**config.mk**
```make
export PLATFORM = ihp-sg13g2
export DESIGN_NAME = ps2_keyboard
export DESIGN_NICKNAME = d
export VERILOG_FILES = /design/src/rtl/ps2_pkg.sv /design/src/rtl/ps2_rx_frame.sv /design/src/rtl/ps2_keyboard.sv
export SDC_FILE = /design/constraint.sdc
export NUM_CORES = 1
export LEC_CHECK = 0
export BUFFER_PORTS_ARGS = -buffer_cell sg13g2_buf_2
export CAP_MARGIN = 20
export CORE_ASPECT_RATIO = 0.8
export CORE_MARGIN = 20
export CORE_UTILIZATION = 42
export DETAILED_ROUTE_END_ITERATION = 8
export GPL_TIMING_DRIVEN = 0
export PLACE_DENSITY = 0.64
export SLEW_MARGIN = 15
export SYNTH_ARGS = -nofsm -noshare
export SYNTH_HDL_FRONTEND = slang
export SYNTH_SLANG_ARGS = --single-unit
```
**constraint.sdc**
```tcl
create_clock -name clk -period 1.5 [get_ports clk]
set_clock_uncertainty 0.1 [all_clocks]
set_input_delay 0.15 -clock clk [delete_from_list [all_inputs] [get_ports clk]]
set_output_delay 0.15 -clock clk [all_outputs]
set_load 0.03 [all_outputs]
```
**src/rtl/ps2_pkg.sv**
```systemverilog
// Shared types, scancode constants and the Set-2 to Hack key translation.
// PS2_LOWERCASE_EN: when defined, unshifted letters report lowercase ASCII.
package ps2_pkg;

  typedef enum logic [1:0] {FR_IDLE, FR_DATA, FR_PARITY, FR_STOP} frame_state_e;
  typedef enum logic [1:0] {DEC_NORMAL, DEC_BRK, DEC_EXT, DEC_EXT_BRK} dec_state_e;

  localparam logic [7:0] SC_EXT    = 8'hE0;
  localparam logic [7:0] SC_BRK    = 8'hF0;
  localparam logic [7:0] SC_LSHIFT = 8'h12;
  localparam logic [7:0] SC_RSHIFT = 8'h59;

  localparam logic [7:0] KEY_NEWLINE   = 8'd128;
  localparam logic [7:0] KEY_BACKSPACE = 8'd129;
  localparam logic [7:0] KEY_LEFT      = 8'd130;
  localparam logic [7:0] KEY_UP        = 8'd131;
  localparam logic [7:0] KEY_RIGHT     = 8'd132;
  localparam logic [7:0] KEY_DOWN      = 8'd133;
  localparam logic [7:0] KEY_HOME      = 8'd134;
  localparam logic [7:0] KEY_END       = 8'd135;
  localparam logic [7:0] KEY_PGUP      = 8'd136;
  localparam logic [7:0] KEY_PGDN      = 8'd137;
  localparam logic [7:0] KEY_INSERT    = 8'd138;
  localparam logic [7:0] KEY_DELETE    = 8'd139;
  localparam logic [7:0] KEY_ESC       = 8'd140;
  localparam logic [7:0] KEY_F1        = 8'd141;
  localparam logic [7:0] KEY_F12       = 8'd152;

  // Returns 0 for any code without a Hack mapping (including the shift keys).
  function automatic logic [15:0] ps2_translate(input logic [7:0] code, input logic ext,
                                                input logic shift);
    logic [7:0] ch;
    logic [7:0] lc_off;
    ch = 8'd0;
`ifdef PS2_LOWERCASE_EN
    lc_off = shift ? 8'd0 : 8'd32;
`else
    lc_off = 8'd0;
`endif
    if (ext) begin
      case (code)
        8'h6B: ch = KEY_LEFT;    8'h75: ch = KEY_UP;
        8'h74: ch = KEY_RIGHT;   8'h72: ch = KEY_DOWN;
        8'h6C: ch = KEY_HOME;    8'h69: ch = KEY_END;
        8'h7D: ch = KEY_PGUP;    8'h7A: ch = KEY_PGDN;
        8'h70: ch = KEY_INSERT;  8'h71: ch = KEY_DELETE;
        default: ch = 8'd0;
      endcase
    end else begin
      case (code)
        8'h1C: ch = 8'd65;  8'h32: ch = 8'd66;  8'h21: ch = 8'd67;  8'h23: ch = 8'd68;
        8'h24: ch = 8'd69;  8'h2B: ch = 8'd70;  8'h34: ch = 8'd71;  8'h33: ch = 8'd72;
        8'h43: ch = 8'd73;  8'h3B: ch = 8'd74;  8'h42: ch = 8'd75;  8'h4B: ch = 8'd76;
        8'h3A: ch = 8'd77;  8'h31: ch = 8'd78;  8'h44: ch = 8'd79;  8'h4D: ch = 8'd80;
        8'h15: ch = 8'd81;  8'h2D: ch = 8'd82;  8'h1B: ch = 8'd83;  8'h2C: ch = 8'd84;
        8'h3C: ch = 8'd85;  8'h2A: ch = 8'd86;  8'h1D: ch = 8'd87;  8'h22: ch = 8'd88;
        8'h35: ch = 8'd89;  8'h1A: ch = 8'd90;
        8'h16: ch = shift ? 8'd33  : 8'd49;
        8'h1E: ch = shift ? 8'd64  : 8'd50;
        8'h26: ch = shift ? 8'd35  : 8'd51;
        8'h25: ch = shift ? 8'd36  : 8'd52;
        8'h2E: ch = shift ? 8'd37  : 8'd53;
        8'h36: ch = shift ? 8'd94  : 8'd54;
        8'h3D: ch = shift ? 8'd38  : 8'd55;
        8'h3E: ch = shift ? 8'd42  : 8'd56;
        8'h46: ch = shift ? 8'd40  : 8'd57;
        8'h45: ch = shift ? 8'd41  : 8'd48;
        8'h0E: ch = shift ? 8'd126 : 8'd96;
        8'h4E: ch = shift ? 8'd95  : 8'd45;
        8'h55: ch = shift ? 8'd43  : 8'd61;
        8'h54: ch = shift ? 8'd123 : 8'd91;
        8'h5B: ch = shift ? 8'd125 : 8'd93;
        8'h5D: ch = shift ? 8'd124 : 8'd92;
        8'h4C: ch = shift ? 8'd58  : 8'd59;
        8'h52: ch = shift ? 8'd34  : 8'd39;
        8'h41: ch = shift ? 8'd60  : 8'd44;
        8'h49: ch = shift ? 8'd62  : 8'd46;
        8'h4A: ch = shift ? 8'd63  : 8'd47;
        8'h29: ch = 8'd32;
        8'h5A: ch = KEY_NEWLINE;
        8'h66: ch = KEY_BACKSPACE;
        8'h76: ch = KEY_ESC;
        8'h05: ch = KEY_F1;          8'h06: ch = KEY_F1 + 8'd1;
        8'h04: ch = KEY_F1 + 8'd2;   8'h0C: ch = KEY_F1 + 8'd3;
        8'h03: ch = KEY_F1 + 8'd4;   8'h0B: ch = KEY_F1 + 8'd5;
        8'h83: ch = KEY_F1 + 8'd6;   8'h0A: ch = KEY_F1 + 8'd7;
        8'h01: ch = KEY_F1 + 8'd8;   8'h09: ch = KEY_F1 + 8'd9;
        8'h78: ch = KEY_F1 + 8'd10;  8'h07: ch = KEY_F12;
        default: ch = 8'd0;
      endcase
      // Only the uppercase letters occupy 65..90 in this table.
      if (ch >= 8'd65 && ch <= 8'd90) ch = ch + lc_off;
    end
    return {8'h00, ch};
  endfunction

endpackage

```
**src/rtl/ps2_rx_frame.sv**
```systemverilog
// PS/2 receive path: pad synchronisers, deglitch filter, 11-bit frame FSM and
// watchdog. scan_valid_o / frame_err_o are one-cycle strobes with no backpressure.
module ps2_rx_frame
  import ps2_pkg::*;
#(
  parameter int FILTER_LEN     = 4,
  parameter int TIMEOUT_CYCLES = 100000
) (
  input  logic       clk_i,
  input  logic       rst_ni,
  input  logic       ps2_clk_i,
  input  logic       ps2_data_i,
  output logic       scan_valid_o,
  output logic [7:0] scan_code_o,
  output logic       frame_err_o
);

  localparam int FW = (FILTER_LEN > 1) ? $clog2(FILTER_LEN) : 1;
  localparam int TW = $clog2(TIMEOUT_CYCLES + 1);

  // Bit 0 carries ps2_clk, bit 1 carries ps2_data.
  logic [1:0]         sync1_q, sync2_q, filt_q, filt_d;
  logic [1:0][FW-1:0] cnt_q, cnt_d;
  logic               clk_prev_q;
  logic               fall, data_bit;

  frame_state_e state_q, state_d;
  logic [2:0]    bit_cnt_q, bit_cnt_d;
  logic [7:0]    shift_q, shift_d;
  logic          par_ok_q, par_ok_d;
  logic [TW-1:0] wdog_q, wdog_d;
  logic          timeout, good_byte, bad_frame;
  logic          scan_valid_q;
  logic [7:0]    scan_code_q;
  logic          frame_err_q;

  // A line flips only after FILTER_LEN consecutive samples disagree with it.
  always_comb begin
    filt_d = filt_q;
    cnt_d  = '0;
    for (int i = 0; i < 2; i++) begin
      if (sync2_q[i] != filt_q[i]) begin
        if (cnt_q[i] == FW'(FILTER_LEN - 1)) filt_d[i] = sync2_q[i];
        else cnt_d[i] = cnt_q[i] + 1'b1;
      end
    end
  end

  always_ff @(posedge clk_i or negedge rst_ni) begin
    if (!rst_ni) begin
      sync1_q    <= 2'b11;
      sync2_q    <= 2'b11;
      filt_q     <= 2'b11;
      cnt_q      <= '0;
      clk_prev_q <= 1'b1;
    end else begin
      sync1_q    <= {ps2_data_i, ps2_clk_i};
      sync2_q    <= sync1_q;
      filt_q     <= filt_d;
      cnt_q      <= cnt_d;
      clk_prev_q <= filt_q[0];
    end
  end

  assign fall     = clk_prev_q & ~filt_q[0];
  assign data_bit = filt_q[1];
  assign timeout  = (state_q != FR_IDLE) && !fall && (wdog_q == TW'(TIMEOUT_CYCLES - 1));

  always_ff @(posedge clk_i or negedge rst_ni) begin
    if (!rst_ni) state_q <= FR_IDLE;
    else         state_q <= state_d;
  end

  always_comb begin
    state_d = state_q;
    if (timeout) begin
      state_d = FR_IDLE;
    end else if (fall) begin
      case (state_q)
        FR_IDLE:   if (!data_bit) state_d = FR_DATA;
        FR_DATA:   if (bit_cnt_q == 3'd7) state_d = FR_PARITY;
        FR_PARITY: state_d = FR_STOP;
        FR_STOP:   state_d = FR_IDLE;
        default:   state_d = FR_IDLE;
      endcase
    end
  end

  always_comb begin
    bit_cnt_d = bit_cnt_q;
    shift_d   = shift_q;
    par_ok_d  = par_ok_q;
    good_byte = 1'b0;
    bad_frame = timeout;
    wdog_d    = (fall || state_q == FR_IDLE) ? '0 : wdog_q + 1'b1;
    if (fall) begin
      case (state_q)
        FR_IDLE: begin
          bit_cnt_d = '0;
          if (data_bit) bad_frame = 1'b1;
        end
        FR_DATA: begin
          shift_d   = {data_bit, shift_q[7:1]};
          bit_cnt_d = bit_cnt_q + 1'b1;
        end
        FR_PARITY: par_ok_d = ^{shift_q, data_bit};
        FR_STOP: begin
          if (data_bit && par_ok_q) good_byte = 1'b1;
          else                      bad_frame = 1'b1;
        end
        default: ;
      endcase
    end
  end

  always_ff @(posedge clk_i or negedge rst_ni) begin
    if (!rst_ni) begin
      bit_cnt_q    <= '0;
      shift_q      <= '0;
      par_ok_q     <= 1'b0;
      wdog_q       <= '0;
      scan_valid_q <= 1'b0;
      scan_code_q  <= '0;
      frame_err_q  <= 1'b0;
    end else begin
      bit_cnt_q    <= bit_cnt_d;
      shift_q      <= shift_d;
      par_ok_q     <= par_ok_d;
      wdog_q       <= wdog_d;
      scan_valid_q <= good_byte;
      frame_err_q  <= bad_frame;
      if (good_byte) scan_code_q <= shift_q;
    end
  end

  assign scan_valid_o = scan_valid_q;
  assign scan_code_o  = scan_code_q;
  assign frame_err_o  = frame_err_q;

endmodule

```
**src/rtl/ps2_keyboard.sv**
```systemverilog
// PS/2 keyboard to Hack KBD word: frame receiver plus Set-2 make/break decoder.
// PS2_LOWERCASE_EN: when defined, unshifted letters report lowercase ASCII.
module ps2_keyboard
  import ps2_pkg::*;
#(
  parameter int FILTER_LEN     = 4,
  parameter int TIMEOUT_CYCLES = 100000
) (
  input  logic        clk,
  input  logic        reset,
  input  logic        ps2_clk,
  input  logic        ps2_data,
  output logic [15:0] key_out,
  output logic        scan_valid,
  output logic [7:0]  scan_code,
  output logic        frame_err
);

  dec_state_e  dec_state_q, dec_state_d;
  logic [15:0] key_q, key_d;
  logic [8:0]  last_make_q, last_make_d;
  logic        lshift_q, lshift_d, rshift_q, rshift_d;
  logic        is_make, is_break, ev_ext;
  logic [15:0] xlated;

  ps2_rx_frame #(
    .FILTER_LEN    (FILTER_LEN),
    .TIMEOUT_CYCLES(TIMEOUT_CYCLES)
  ) u_rx (
    .clk_i       (clk),
    .rst_ni      (reset),
    .ps2_clk_i   (ps2_clk),
    .ps2_data_i  (ps2_data),
    .scan_valid_o(scan_valid),
    .scan_code_o (scan_code),
    .frame_err_o (frame_err)
  );

  always_ff @(posedge clk or negedge reset) begin
    if (!reset) dec_state_q <= DEC_NORMAL;
    else        dec_state_q <= dec_state_d;
  end

  always_comb begin
    dec_state_d = dec_state_q;
    if (scan_valid) begin
      case (dec_state_q)
        DEC_NORMAL: begin
          if (scan_code == SC_EXT)      dec_state_d = DEC_EXT;
          else if (scan_code == SC_BRK) dec_state_d = DEC_BRK;
        end
        DEC_EXT: dec_state_d = (scan_code == SC_BRK) ? DEC_EXT_BRK : DEC_NORMAL;
        default: dec_state_d = DEC_NORMAL;
      endcase
    end
  end

  // Last-make is tagged with the extended flag so E0-prefixed keys never
  // match their non-extended twins (e.g. arrow vs keypad digit).
  always_comb begin
    is_make  = 1'b0;
    is_break = 1'b0;
    ev_ext   = 1'b0;
    if (scan_valid) begin
      case (dec_state_q)
        DEC_NORMAL:  is_make = (scan_code != SC_EXT) && (scan_code != SC_BRK);
        DEC_EXT: begin
          is_make = (scan_code != SC_BRK);
          ev_ext  = 1'b1;
        end
        DEC_BRK:     is_break = 1'b1;
        DEC_EXT_BRK: begin
          is_break = 1'b1;
          ev_ext   = 1'b1;
        end
        default: ;
      endcase
    end
    xlated      = ps2_translate(scan_code, ev_ext, lshift_q | rshift_q);
    key_d       = key_q;
    last_make_d = last_make_q;
    lshift_d    = lshift_q;
    rshift_d    = rshift_q;
    if (is_make) begin
      if (!ev_ext && scan_code == SC_LSHIFT) lshift_d = 1'b1;
      if (!ev_ext && scan_code == SC_RSHIFT) rshift_d = 1'b1;
      if (xlated != 16'd0) begin
        key_d       = xlated;
        last_make_d = {ev_ext, scan_code};
      end
    end
    if (is_break) begin
      if (!ev_ext && scan_code == SC_LSHIFT) lshift_d = 1'b0;
      if (!ev_ext && scan_code == SC_RSHIFT) rshift_d = 1'b0;
      if ({ev_ext, scan_code} == last_make_q) key_d = 16'd0;
    end
  end

  always_ff @(posedge clk or negedge reset) begin
    if (!reset) begin
      key_q       <= '0;
      last_make_q <= '0;
      lshift_q    <= 1'b0;
      rshift_q    <= 1'b0;
    end else begin
      key_q       <= key_d;
      last_make_q <= last_make_d;
      lshift_q    <= lshift_d;
      rshift_q    <= rshift_d;
    end
  end

  assign key_out = key_q;

endmodule
```
; ---- Yosys cells after proc, flatten, opt, wreduce, memory -nomap -nowiden
; Index checks and enable logic that the tools add are counted.
; W data, S select, Z words.
[word_totals]
reg_bits = 81
inputBits = 4
out_inout_bits = 26
elab_cells = 212
[classes]
add_sub_neg = 4
eq_ne = 95
muxes = 64
bitwise = 3
n_reduce_logical = 26
[op_table]
columns = cell, n
row1 = $pmux W8 S63, 1
row2 = $eq A8 B7 Y1 const B, 32
row3 = $eq A8 B6 Y1 const B, 23
row4 = $pmux W8 S10, 1
row5 = $mux W5, 13
row6 = $eq A8 B5 Y1 const B, 8
row7 = $mux W16, 4
row8 = $eq A8 B4 Y1 const B, 5
row9 = $eq A8 B3 Y1 const B, 4
row10 = $eq A8 B8 Y1 const B, 3
row11 = $mux W2, 11
row12 = $mux W7, 3
row13 = $mux W1, 20
row14 = $mux W6, 3
row15 = $add A17 B1 Y17 const B, 1
row16 = $eq A17 B17 Y1 const B, 1
row17 = $mux W17, 1
row18 = $ne A8 B8 Y1 const B, 2
row19 = $reduce_and A2 Y1, 7
row20 = $eq A2 B2 Y1 const B, 6
row21 = $eq A9 B9 Y1, 1
row22 = $reduce_xor A9 Y1, 1
row23 = $eq A8 B1 Y1 const B, 1
row24 = $eq A8 B2 Y1 const B, 1
row25 = 24 further kinds, 39

; ---- Longest topological paths before layout
; Gate-level depths: netlist of the first run.
[depth]
ltp_word = 10
ltp_mapped = 12
depth_no_buf = 7

; ---- Modules after synthesis
; Synthesis of the first run repeated with hierarchy kept, for this count alone.
[hier_totals]
hier_cells = 589
hier_area_um2 = 9444.9
[modules_own_cells]
columns = module, n_inst, cells_per_inst, area_per_inst_um2, seq_area_each_um2
row1 = ps2_keyboard, 1, 395, 5324.5, 1420.7
row2 = ps2_rx_frame, 1, 194, 4120.4, 2547.4

; ---- Worst setup path before layout of the first run
; No wires, ideal clock.
[synth_timing]
kind = register to register
start = reg u_rx.scan_code_q[1], in the netlist u_rx.scan_code_o[1]
end = reg last_make_q[3]
setup_time_ns = 0.122
arrival_time_ns = 1.607
required_time_ns = 1.278
setup_slack_ns = -0.329
path_stages_with_launch = 13
n_path_buf = 5
cell_sequence = dfrbpq_1 -> buf_16 -> buf_16 -> nor2b_1 -> buf_4 -> nand4_1 -> nand3_1 -> nor4_1 -> nand4_1 -> a221oi_1 -> buf_4 -> buf_16 -> mux2_1
[synth_between]
elab_chain_len = 5
word_cells_on_any_way = 83
cone_classes = eq/ne: 75 / mux: 5 / reduce/logical: 3
[synth_lines]
columns = item, line
row1 = start: declaration, ps2_rx_frame.sv:34  ; logic [7:0] scan_code_q;
row2 = start signal: assignment, ps2_rx_frame.sv:132  ; if (good_byte) scan_code_q <= shift_q;
row3 = $eq A8 B3 Y1 (tied with other cells), ps2_pkg.sv:50  ; case (code)
row4 = $pmux W8 S63 (tied with other cells), ps2_pkg.sv:50
row5 = $mux W8 / $pmux W1 S2 (equally long branches), "ps2_pkg.sv:40, ps2_keyboard.sv:65"
row6 = $reduce_bool A8 Y1 / $mux W1 (equally long branches), "ps2_keyboard.sv:87, ps2_keyboard.sv:64"
row7 = $reduce_and A2 Y1 (no source line) *, n/a
row8 = end signal: assignment, ps2_keyboard.sv:107  ; last_make_q <= last_make_d;
row9 = end: declaration, ps2_keyboard.sv:21  ; logic [8:0] last_make_q, last_make_d;
; Mark *: on every way between the ends. The rest lies on a longest branch, timed or not.
; A chain may end at the register's enable or synchronous reset.

; ---- Worst setup path after layout of the first run
[layout_timing]
start = reg u_rx.scan_code_q[6], in the netlist u_rx.scan_code_o[6]
end = reg key_q[4], in the netlist key_out[4]
[layout_between]
elab_chain_len = 8
word_cells_on_any_way = 87
cone_classes = eq/ne: 76 / mux: 9 / reduce/logical: 2
[layout_lines]
columns = item, line
row1 = $eq A8 B3 Y1 (tied with other cells), ps2_pkg.sv:50
row2 = $pmux W8 S63 / $pmux W8 S10 (equally long branches), "ps2_pkg.sv:50, ps2_pkg.sv:41"
row3 = $mux W8, ps2_pkg.sv:40  ; if (ext) begin
row4 = $reduce_bool A8 Y1, ps2_keyboard.sv:87  ; if (xlated != 16'd0) begin
row5 = $mux W16, ps2_keyboard.sv:87
row6 = $mux W16, ps2_keyboard.sv:84  ; if (is_make) begin
row7 = $mux W16, ps2_keyboard.sv:95  ; if ({ev_ext, scan_code} == last_make_q) key_d = 16'd0;
row8 = $mux W16 *, ps2_keyboard.sv:92  ; if (is_break) begin
row9 = net key_d[4], ps2_keyboard.sv:20  ; logic [15:0] key_q, key_d;
row10 = end signal: assignment, ps2_keyboard.sv:106  ; key_q <= key_d;
row11 = end: declaration, ps2_keyboard.sv:20
; The timed path passes the listed nets; every way through them passes the cells marked *.

==> results of run 1 <==
[synth_stat cells, drive strengths merged (15+ instances only)]
master / number
a22oi: 21
xor2: 18
a21o: 16
and2: 18
nor2b: 20
xnor2: 22
nand4: 31
nor3: 17
nand2: 54
buf: 57
nor4: 22
o21ai: 31
inv: 15
a21oi: 27
nand2b: 15
nor2: 52
nand3: 21
mux2: 26
dfrbpq: 81
[power by group]
part	internal (mW)	switching (mW)
Clock	1.62	0.758
Sequential	3.32	0.151
Combinational	0.436	0.416
[area by class of cell]
type | count | share of cell area, %
plain buffers | 53 | 5.669
clock buffers | 17 | 6.003
clock inverters | 15 | 0.6541
inverters | 15 | 0.7267
multi-input cells | 462 | 40.60
flip-flops and latches | 81 | 31.92
repair buffers | 164 | 14.43
[stage by stage]
step	util (%)	TNS (ps)	worst slack, ps
global route	55.69	-16400	-702.5
finish	55.69	-15140	-656.8
floorplan	-	-3664	-195.8
CTS	53.74	-10650	-459.6
detailed placement	46.09	-23950	-1074
global placement	44.51	-12570	-525.9
[state kept, by name (all words and copies together) (netlist names)]
register and flops:
u_rx.wdog_q 17, key_out 16, last_make_q 9, u_rx.scan_code_o 8, u_rx.shift_q 8, u_rx.cnt_q 4
u_rx.bit_cnt_q 3, dec_state_q 2, u_rx.filt_q 2, u_rx.state_q 2, u_rx.sync1_q 2, u_rx.sync2_q 2
lshift_q 1, rshift_q 1, u_rx.clk_prev_q 1, u_rx.frame_err_o 1, u_rx.par_ok_q 1, u_rx.scan_valid_o 1
[worst reg2reg max path, stage by stage, from the launching register on]
cell and delay (ps):
dfrbpq_2 200, buf_8 80, buf_16 60, nor2_2 40, buf_8 80, buf_16 70
buf_1 110, nand4_1 80, o21ai_1 120, nor4_2 170, nand4_1 180, a221oi_1 260
buf_4 180, buf_16 80, buf_1 80, buf_8 80, a21o_1 90
[timing repair]
| action | 4_1_cts | 5_1_grt |
|---|---|---|
| hold endpoints to repair | 2 | 0 |
| setup endpoints to repair | 43 | 41 |
| resized for setup | 95 | 27 |
| hold buffers | 2 | 0 |
| setup buffers | 52 | 32 |
| pin swaps | 33 | 25 |
[worst min-delay path by stage]
stage | startpoint | depth (start not counted) | slack, ps | endpoint
after global placement | u_rx.sync1_q[0] | 0 | 90 | u_rx.sync2_q[0]
final | u_rx.sync1_q[1] | 0 | 90 | u_rx.sync2_q[1]
after detailed placement | u_rx.sync1_q[1] | 0 | 90 | u_rx.sync2_q[1]
after global routing | reset | 2 | 80 | lshift_q
after floorplan | u_rx.sync1_q[0] | 0 | 80 | u_rx.sync2_q[0]
after CTS | u_rx.sync1_q[1] | 0 | 90 | u_rx.sync2_q[1]
[metal layers]
metal / vias up / global-route usage, %
Metal3: 391 / 14.38
Metal5: - / 0.2158
Metal1: 2605 / -
Metal4: 57 / 0.6213
Metal2: 2583 / 20.19
[kinds of logic (layout without fill, tap and decap cells)]
family | Yosys count | in the layout | synth area share [%]
XOR/XNOR | 40 | 40 | 6.000
buffers and inverters | 72 | 264 | 8.437
multiplexers | 26 | 26 | 4.875
flip-flops | 81 | 81 | 41.00
AO/OA/AOI/OAI | 102 | 102 | 11.00
AND/OR/NAND/NOR | 294 | 294 | 28.69
==> summary.txt, run 1 <==
Vias/cell: 6.984
synth unique cells: 35
row cnt: 35
CTS max path bufs: 2
Max rail drop VDD: 9670 uV
Slowest-stage cell, CP: a221oi_1
reg-to-reg slack, setup: -660 ps
Max Cap Viol: 0
Core ar.: 22,420 sq um
Hold Path Class: reg -> reg
initial DRC count: 667
DRC: 0
Setup Viol. Count Final: 25
max-fanout violation count: 1
Final Cycle Share: 143.8%
final worst setup slack: -656.8 ps
initial antenna violation count: 0
Synth area leaders: dfrbpq_1 41%, mux2_1 4.9%, nand2_1 4.0%
delay-heaviest family, CP: buffers and inverters
vias: 5,636
Metal4 wire length: 2450 microns
Synth-to-Final Area Change: 28.98%
Metal2 Wirelength: 10,810 microns
Synth Flop Type: dfrbpq_1
Worst-Skew Late Latency: 300 ps
gpl congestion: 0.5920
Worst R2R Start: u_rx.scan_code_o[6]
syn_nets: 619
CP Cell Sequence: buf_8, buf_16, nor2_2, buf_8, buf_16, buf_1, nand4_1, o21ai_1, nor4_2, nand4_1, a221oi_1, buf_4, buf_16, buf_1, buf_8, a21o_1
Synth Warn #: 1
Critical Path RT: 1590 ps
H-tree depth: 4
Post-Syn Instances: 615
crit path launch type: register
total track usage: 8.676%
DP HPWL: 16,840 microns
reg2reg end: key_out[4]
diode count: 0
final hold violation count: 0
CTS tree: done
Cell Count, Final, Fillers Out: 807
WP buf/inv: 9
top layer used by detailed routing: Metal5
filler cell count in the final layout: 1,201
PD cells: 537.1 nW/um^2
sequential fraction of the synthesis area: 41.00%
status: finished, violations left
CP endpoint: key_out[4]
grt ovf: 0
Die Span X: 209.7 microns
layout cell share with drive strength beyond 1: 21.69%
Post-layout nets: 798
Root Driver: buf_8
wirelength, routed: 24,600 microns
fin crit period: 2157 ps
WL per Instance: 30.49 microns
failing checks: fanout limit, setup timing
Pwr Total: 6.705 mW
Synth Area per Inst: 15.74 sq um
worst slew pin tran: 393.6 ps
most frequent cells in the layout: 110 x buf_1, 72 x dfrbpq_1, 56 x buf_2, 50 x nand2_1, 43 x nor2_1
Num CTS Buffers: 17
crit path launch: u_rx.scan_code_o[6]
vias in the first global route: 5,471
design area: 12,480 sq um
placed cell area: 10,330 sq um
Pleak: 717.3 nW
die area: 36,860 sq um
kind of critical path: reg -> reg
slowest stage delay, CP: 260 ps
routed wl Metal3: 10,860 microns
r2r worst-path depth: 16
Initial Util: 43.17%
highest clock rate: 0.4636 GHz
worst hold slack: 92.51 ps
Clock Sinks: 81
Placed Cells incl. Taps: 693
pin count of the biggest net entering global routing: 17
register area: 3984 sq um
Ports: 30
Synth area leader: dfrbpq_1
slew margin rel.: 84.30%
worst-path fanout max: 5
flop and latch count out of synthesis: 81
CP Depth: 16
Max Transition Viols Final: 0
post-synth top area share: 41.00%
DIE HEIGHT: 175.8 microns
Worst-path clk slew: 30 ps
Critical Path AT: 2250 ps
commonest non-fill, non-tap cell in the layout: buf_1
Tap Cells: 0
crit end category: register
IO buf count: 29
RSZ-0062 raised after global routing: true
antenna-violating nets left: 0
first-pass GRT wire length: 37,220 microns
drt pass-1 iters: 5
Syn Std Cell Area: 9678 sq um
multi-input combinational cell area: 5068 sq um
No activity file was read; power rests on OpenSTA's default activity.
==> run 2, diff against run 1 <==
Clock period 1.5 ns to 1.85 ns, I/O delays scaled along.
==> run 2 against run 1 <==
  * Die area unchanged
  * Cell count decreased by 1.9%
  * Hold slack got worse by 0.82 ps
  * Combinational power decreased by 18%
  * Design area decreased by 0.97%
  * Wire length decreased by 2.3%
  * The run still ends with fanout limit, setup timing unresolved
  * Critical path depth decreased by 3
==> summary.txt, run 2 (synthesized netlist as in run 1, its figures left out) <==
WL per Instance: 30.35 microns (-0.46%)
H-tree depth: 4 (unchanged)
Core ar.: 22,420 sq um (unchanged)
CTS max path bufs: 2 (unchanged)
CP Cell Sequence: buf_4, buf_8, buf_2, and2_1, a22oi_1, nor3_1, nor4_2, a21oi_2, a221oi_1, buf_4, buf_16, buf_16, mux2_1
first-pass GRT wire length: 37,070 microns (-0.43%)
IO buf count: 29 (unchanged)
Worst-Skew Late Latency: 300 ps (about the same)
Reg power frac: 51.8% (about the same)
Num CTS Buffers: 17 (unchanged)
Pleak: 729.2 nW (+1.7%)
row cnt: 35 (unchanged)
vias in the first global route: 5,387 (-1.5%)
grt ovf: 0 (unchanged)
Vias/cell: 7.024 (+0.57%)
initial antenna violation count: 0 (unchanged)
Root Driver: buf_8
fin crit period: 2049 ps (-107.7 ps)
gpl congestion: 0.5766 (-2.6%)
Synth-to-Final Area Change: 27.73%
worst-path fanout max: 8 (+3)
WP buf/inv: 6 (-3)
CTS tree: done
DIE HEIGHT: 175.8 microns (unchanged)
Final Cycle Share: 110.8% (-33 points)
max-fanout violation count: 1 (unchanged)
Hold Path Class: reg -> reg
commonest non-fill, non-tap cell in the layout: buf_1
kind of critical path: reg -> reg
PD cells: 439.0 nW/um^2 (-18%)
Tap Cells: 0 (unchanged)
number of flip-flops in the largest register: 17 (unchanged)
Slowest-stage cell, CP: nor4_2
DRC: 0 (unchanged)
Clock Sinks: 81 (unchanged)
crit end category: register
clock power share: 35.3% (-0.2 points)
Critical Path AT: 2130 ps (-120 ps)
antenna-violating nets left: 0 (unchanged)
Max Cap Viol: 0 (unchanged)
pin count of the biggest net entering global routing: 17 (unchanged)
final hold violation count: 0 (unchanged)
Sw Ratio: 19.80% (+0.043 points)
layout cell share with drive strength beyond 1: 19.95% (-1.7 points)
crit path launch type: register
Die Span X: 209.7 microns (unchanged)
Max rail drop VDD: 7118 uV (-26%)
most frequent cells in the layout: 98 x buf_1, 74 x dfrbpq_1, 52 x nand2_1, 52 x buf_2, 44 x nor2_1
combinational power share: 12.9% (+0.2 points)
worst slew pin tran: 700.5 ps (+306.8 ps)
Metal4 wire length: 2323 microns (-5.2%)
slew margin rel.: 72.06% (-12 points)
switching power: 1.075 mW (-19%)
drt pass-1 iters: 5 (unchanged)
fin util: 55.14% (-0.54 points)
diode count: 0 (unchanged)
delay-heaviest family, CP: buffers and inverters
Max Transition Viols Final: 0 (unchanged)
P_int: 4.351 mW (-19%)
failing checks: fanout limit, setup timing
Metal2 Wirelength: 10,570 microns (-2.3%)
Ports: 30 (unchanged)
Biggest register: u_rx.wdog_q
Critical Path RT: 1930 ps (+340 ps)
RSZ-0062 raised after global routing: true
status: finished, violations left
routed wl Metal3: 10,900 microns (+0.40%)
die area: 36,860 sq um (unchanged)
Initial Util: 43.17% (unchanged)
slowest stage delay, CP: 260 ps (about the same)
Post-layout nets: 783 (-1.9%)
filler cell count in the final layout: 1,217 (+1.3%)
highest clock rate: 0.4880 GHz (+5.3%)
total track usage: 8.726% (+0.050 points)
Setup Viol. Count Final: 25 (unchanged)
wirelength, routed: 24,040 microns (-2.3%)
vias: 5,563 (-1.3%)
worst hold slack: 91.69 ps (-0.8232 ps)
Worst-path clk slew: 30 ps (about the same)
initial DRC count: 458 (-31%)
DP HPWL: 16,680 microns (-0.92%)
final worst setup slack: -199.2 ps (+457.7 ps)
run 2: metrics by stage:
stage	cell area, sq um	setup slack (ps)	std cells	setup TNS, ps	power (mW)
final	12360	-199.2	792	-4228	5.427
after floorplan	9678	21.16	615	0	3.309
after global placement	9941	-318.7	644	-6472	3.451
after global routing	12360	-334.7	792	-7278	5.635
after detailed placement	10290	-792.4	692	-15470	3.506
after CTS	12140	-138.5	778	-2399	5.465
run 2: metal layers:
metal / share of wire (%) / global-route usage [%] / vias up
Metal1: - / - / 2584
Metal2: 44 / 20.82 / 2535
Metal3: 45 / 14.16 / 405
Metal4: 9.7 / 0.7796 / 39
Metal5: 1.0 / 0 / -
run 2: area by class of cell:
cell class	instances	area [sq um]	share of cell area, %
Buffer	55	774.7	6.267
Clock buffer	17	749.3	6.062
Inverter	15	88.91	0.7192
Multi-Input combinational cell	462	5019	40.60
Clock inverter	15	81.65	0.6605
Sequential cell	81	3981	32.20
Timing Repair Buffer	147	1667	13.49
run 2: worst paths after layout:
kind                                   end           startpoint  slack (ps)  depth (start not counted)
max                         last_make_q[3]  u_rx.scan_code_o[0]        -200                         13
min                        u_rx.sync2_q[0]      u_rx.sync1_q[0]          90                          0
max reg2reg                 last_make_q[3]  u_rx.scan_code_o[0]        -200                         13
min reg2reg                u_rx.sync2_q[0]      u_rx.sync1_q[0]          90                          0
max in group asynchronous  u_rx.sync1_q[1]                reset         550                          6
min in group asynchronous       key_out[7]                reset         350                          2
run 2: what timing repair did:
| action | CTS | global route |
|---|---|---|
| resized for setup | 99 | 14 |
| setup buffers | 55 | 15 |
| pin swaps | 32 | 15 |
| hold buffers | 3 | 0 |
| endpoints found under the setup margin | 25 | 30 |
| hold endpoints to repair | 3 | 0 |
run 2: power by group through the flow:
stage | registers, mW | logic [mW] | clock network (mW)
floorplan | 2.81 | 0.504 | 0
global placement | 2.82 | 0.626 | 0
detailed placement | 2.83 | 0.675 | 0
CTS | 2.81 | 0.701 | 1.95
global route | 2.83 | 0.781 | 2.02
finish | 2.81 | 0.698 | 1.92
run 2: worst reg2reg max path, stage delays in order, from the launching register on:
cell	delay, ps
dfrbpq_2	190
buf_4	80
buf_8	80
buf_2	100
and2_1	120
a22oi_1	180
nor3_1	120
nor4_2	260
a21oi_2	120
a221oi_1	130
buf_4	170
buf_16	80
buf_16	70
mux2_1	150
==> run 3, diff against run 2 <==
Settings changed: BUFFER_PORTS_ARGS -buffer_cell sg13g2_buf_2 to -buffer_cell sg13g2_buf_4, CORE_UTILIZATION 42 to 50, PLACE_DENSITY 0.64 to 0.73.
==> run 3 against run 2 <==
  * The flow still finishes with violations (fanout limit, setup timing)
  * First-iteration DRC count increased by 34%
  * Global-route usage increased by 1.2 points
  * Sequential power about the same
  * Total power decreased by 0.26%
  * Wire length decreased by 1.4%
  * Highest routed layer unchanged
==> summary.txt, run 3 (synthesized netlist as in run 1, its figures left out) <==
status: finished, violations left
failing checks: fanout limit, setup timing
DIE HEIGHT: 164.4 microns (-6.4%)
Critical Path RT: 1920 ps (about the same)
Setup Viol. Count Final: 25 (unchanged)
Worst-path clk slew: 30 ps (about the same)
most frequent cells in the layout: 117 x buf_1, 75 x dfrbpq_1, 51 x nand2_1, 47 x buf_4, 43 x nor2_1
die area: 32,160 sq um (-13%)
DP HPWL: 16,460 microns (-1.4%)
Sw Ratio: 19.54% (-0.26 points)
Metal2 Wirelength: 10,440 microns (-1.2%)
kind of critical path: reg -> reg
final worst setup slack: -178.7 ps (+20.41 ps)
Synth-to-Final Area Change: 30.09%
highest clock rate: 0.4929 GHz (+1.0%)
crit end category: register
Post-layout nets: 800 (+2.2%)
Pleak: 492.4 nW (-32%)
worst hold slack: 95.84 ps (+4.157 ps)
IO buf count: 29 (unchanged)
Initial Util: 51.61% (+8.4 points)
fin crit period: 2029 ps (-20.41 ps)
clock power share: 35.3% (about the same)
placed cell area: 10,450 sq um (+1.5%)
pin count of the biggest net entering global routing: 17 (unchanged)
diode count: 0 (unchanged)
Metal4 Use GR: 0.9156% (+0.14 points)
slew margin rel.: 83.55% (+11 points)
RSZ-0062 raised after global routing: true
Num CTS Buffers: 17 (unchanged)
Clock Sinks: 81 (unchanged)
max-fanout violation count: 1 (unchanged)
layout cell share with drive strength beyond 1: 19.53% (-0.42 points)
design area: 12,590 sq um (+1.8%)
setup_tns: -3609 ps (+618.9 ps)
number of flip-flops in the largest register: 17 (unchanged)
Metal4 wire length: 1990 microns (-14%)
vias in the first global route: 5,492 (+1.9%)
Max Transition Viols Final: 0 (unchanged)
Max rail drop VDD: 9552 uV (+34%)
routed wl Metal3: 10,960 microns (+0.56%)
Vias/cell: 6.895 (-1.8%)
Metal2 Resource Use GR: 23.22% (+2.4 points)
switching power: 1.057 mW (-1.6%)
wirelength, routed: 23,690 microns (-1.4%)
vias: 5,578 (+0.27%)
Pwr Total: 5.413 mW (-0.26%)
Ports: 30 (unchanged)
WL per Instance: 29.28 microns (-3.5%)
Most Crowded Layer GR: Metal2
first-pass GRT wire length: 36,770 microns (-0.80%)
CTS max path bufs: 2 (unchanged)
drt pass-1 iters: 5 (unchanged)
PD cells: 429.9 nW/um^2 (-2.1%)
commonest non-fill, non-tap cell in the layout: buf_1
final hold violation count: 0 (unchanged)
total track usage: 9.915% (+1.2 points)
Worst-Skew Late Latency: 290 ps (about the same)
initial antenna violation count: 0 (unchanged)
Hold Path Class: reg -> reg
CTS tree: done
crit path launch type: register
Tap Cells: 0 (unchanged)
Biggest register: u_rx.wdog_q
Root Driver: buf_8
worst slew pin tran: 412.5 ps (-287.9 ps)
P_int: 4.355 mW (about the same)
H-tree depth: 4 (unchanged)
Die Span X: 195.5 microns (-6.8%)
Reg power frac: 51.9% (about the same)
row cnt: 32 (-8.6%)
worst-path fanout max: 8 (unchanged)
Core ar.: 18,750 sq um (-16%)
DRC: 0 (unchanged)
Max Cap Viol: 0 (unchanged)
Critical Path AT: 2100 ps (-30 ps)
combinational power share: 12.9% (about the same)
grt ovf: 0 (unchanged)
antenna-violating nets left: 0 (unchanged)
Final Cycle Share: 109.7% (-1.1 points)
Metal3 global-route usage: 16.31% (+2.1 points)
gpl congestion: 0.5483 (-4.9%)
initial DRC count: 616 (+34%)
run 3: changes by cell type in the layout (fill, tap and decap cells not counted), sizes merged:
cell | before | now
buf | 216 | 234
dlygate4sd3 | 3 | 2
run 3: repair_timing:
item,4_1_cts,5_1_grt
setup buffers,109,11
pin swaps,29,14
setup endpoints to repair,25,31
cloned,0,0
hold buffers,2,0
hold endpoints to repair,2,0
gates resized for setup,99,13
run 3: area by class of cell:
class	count	area [sq um]
fillers	896	6164
multi-input cells	462	5022
flip-flops and latches	81	3979
repair buffers	165	1941
clock buffers	17	749.3
plain buffers	54	727.6
inverters	15	88.91
clock inverters	15	81.65
run 3: worst max-delay path, cell delays in order (launching register included):
cell and delay (ps):
dfrbpq_2 200, buf_8 80, buf_16 70, buf_16 60, buf_16 60, buf_1 70
nor2b_1 50, a22oi_1 120, nor3_2 70, nor4_2 160, nand4_1 190, a221oi_1 200
buf_4 150, buf_16 80, buf_16 70, mux2_1 150
run 3: per-stage QoR:
| step | std cells | setup slack (ps) | utilization [%] |
|---|---|---|---|
| after floorplan | 615 | 21.16 | - |
| after global placement | 644 | -239.4 | 53.85 |
| after detailed placement | 692 | -798.5 | 55.71 |
| after CTS | 803 | -111.2 | 66.43 |
| after global routing | 809 | -274.3 | 67.13 |
| final | 809 | -178.7 | 67.13 |
run 3: routing by layer:
metal	vias to the layer above	share of wire, %
Metal2	2543	44
Metal3	387	46
Metal4	34	8.4
Metal5	-	1.2
Metal1	2614	-
run 3: final timing paths:
check	startpoint	end	slack (ps)	cells past startpoint
max	u_rx.scan_code_o[3]	last_make_q[6]	-180	15
min	u_rx.sync1_q[1]	u_rx.sync2_q[1]	100	0
max reg2reg	u_rx.scan_code_o[3]	last_make_q[6]	-180	15
min reg2reg	u_rx.sync1_q[1]	u_rx.sync2_q[1]	100	0
max in group asynchronous	reset	lshift_q	890	4
min in group asynchronous	reset	u_rx.shift_q[7]	140	2
run 3: power groups by stage:
stage	clock, mW	combinational [mW]	sequential [mW]
floorplan	0	0.504	2.81
global placement	0	0.618	2.82
detailed placement	0	0.673	2.83
CTS	1.94	0.695	2.81
global route	2.01	0.763	2.83
finish	1.91	0.696	2.81
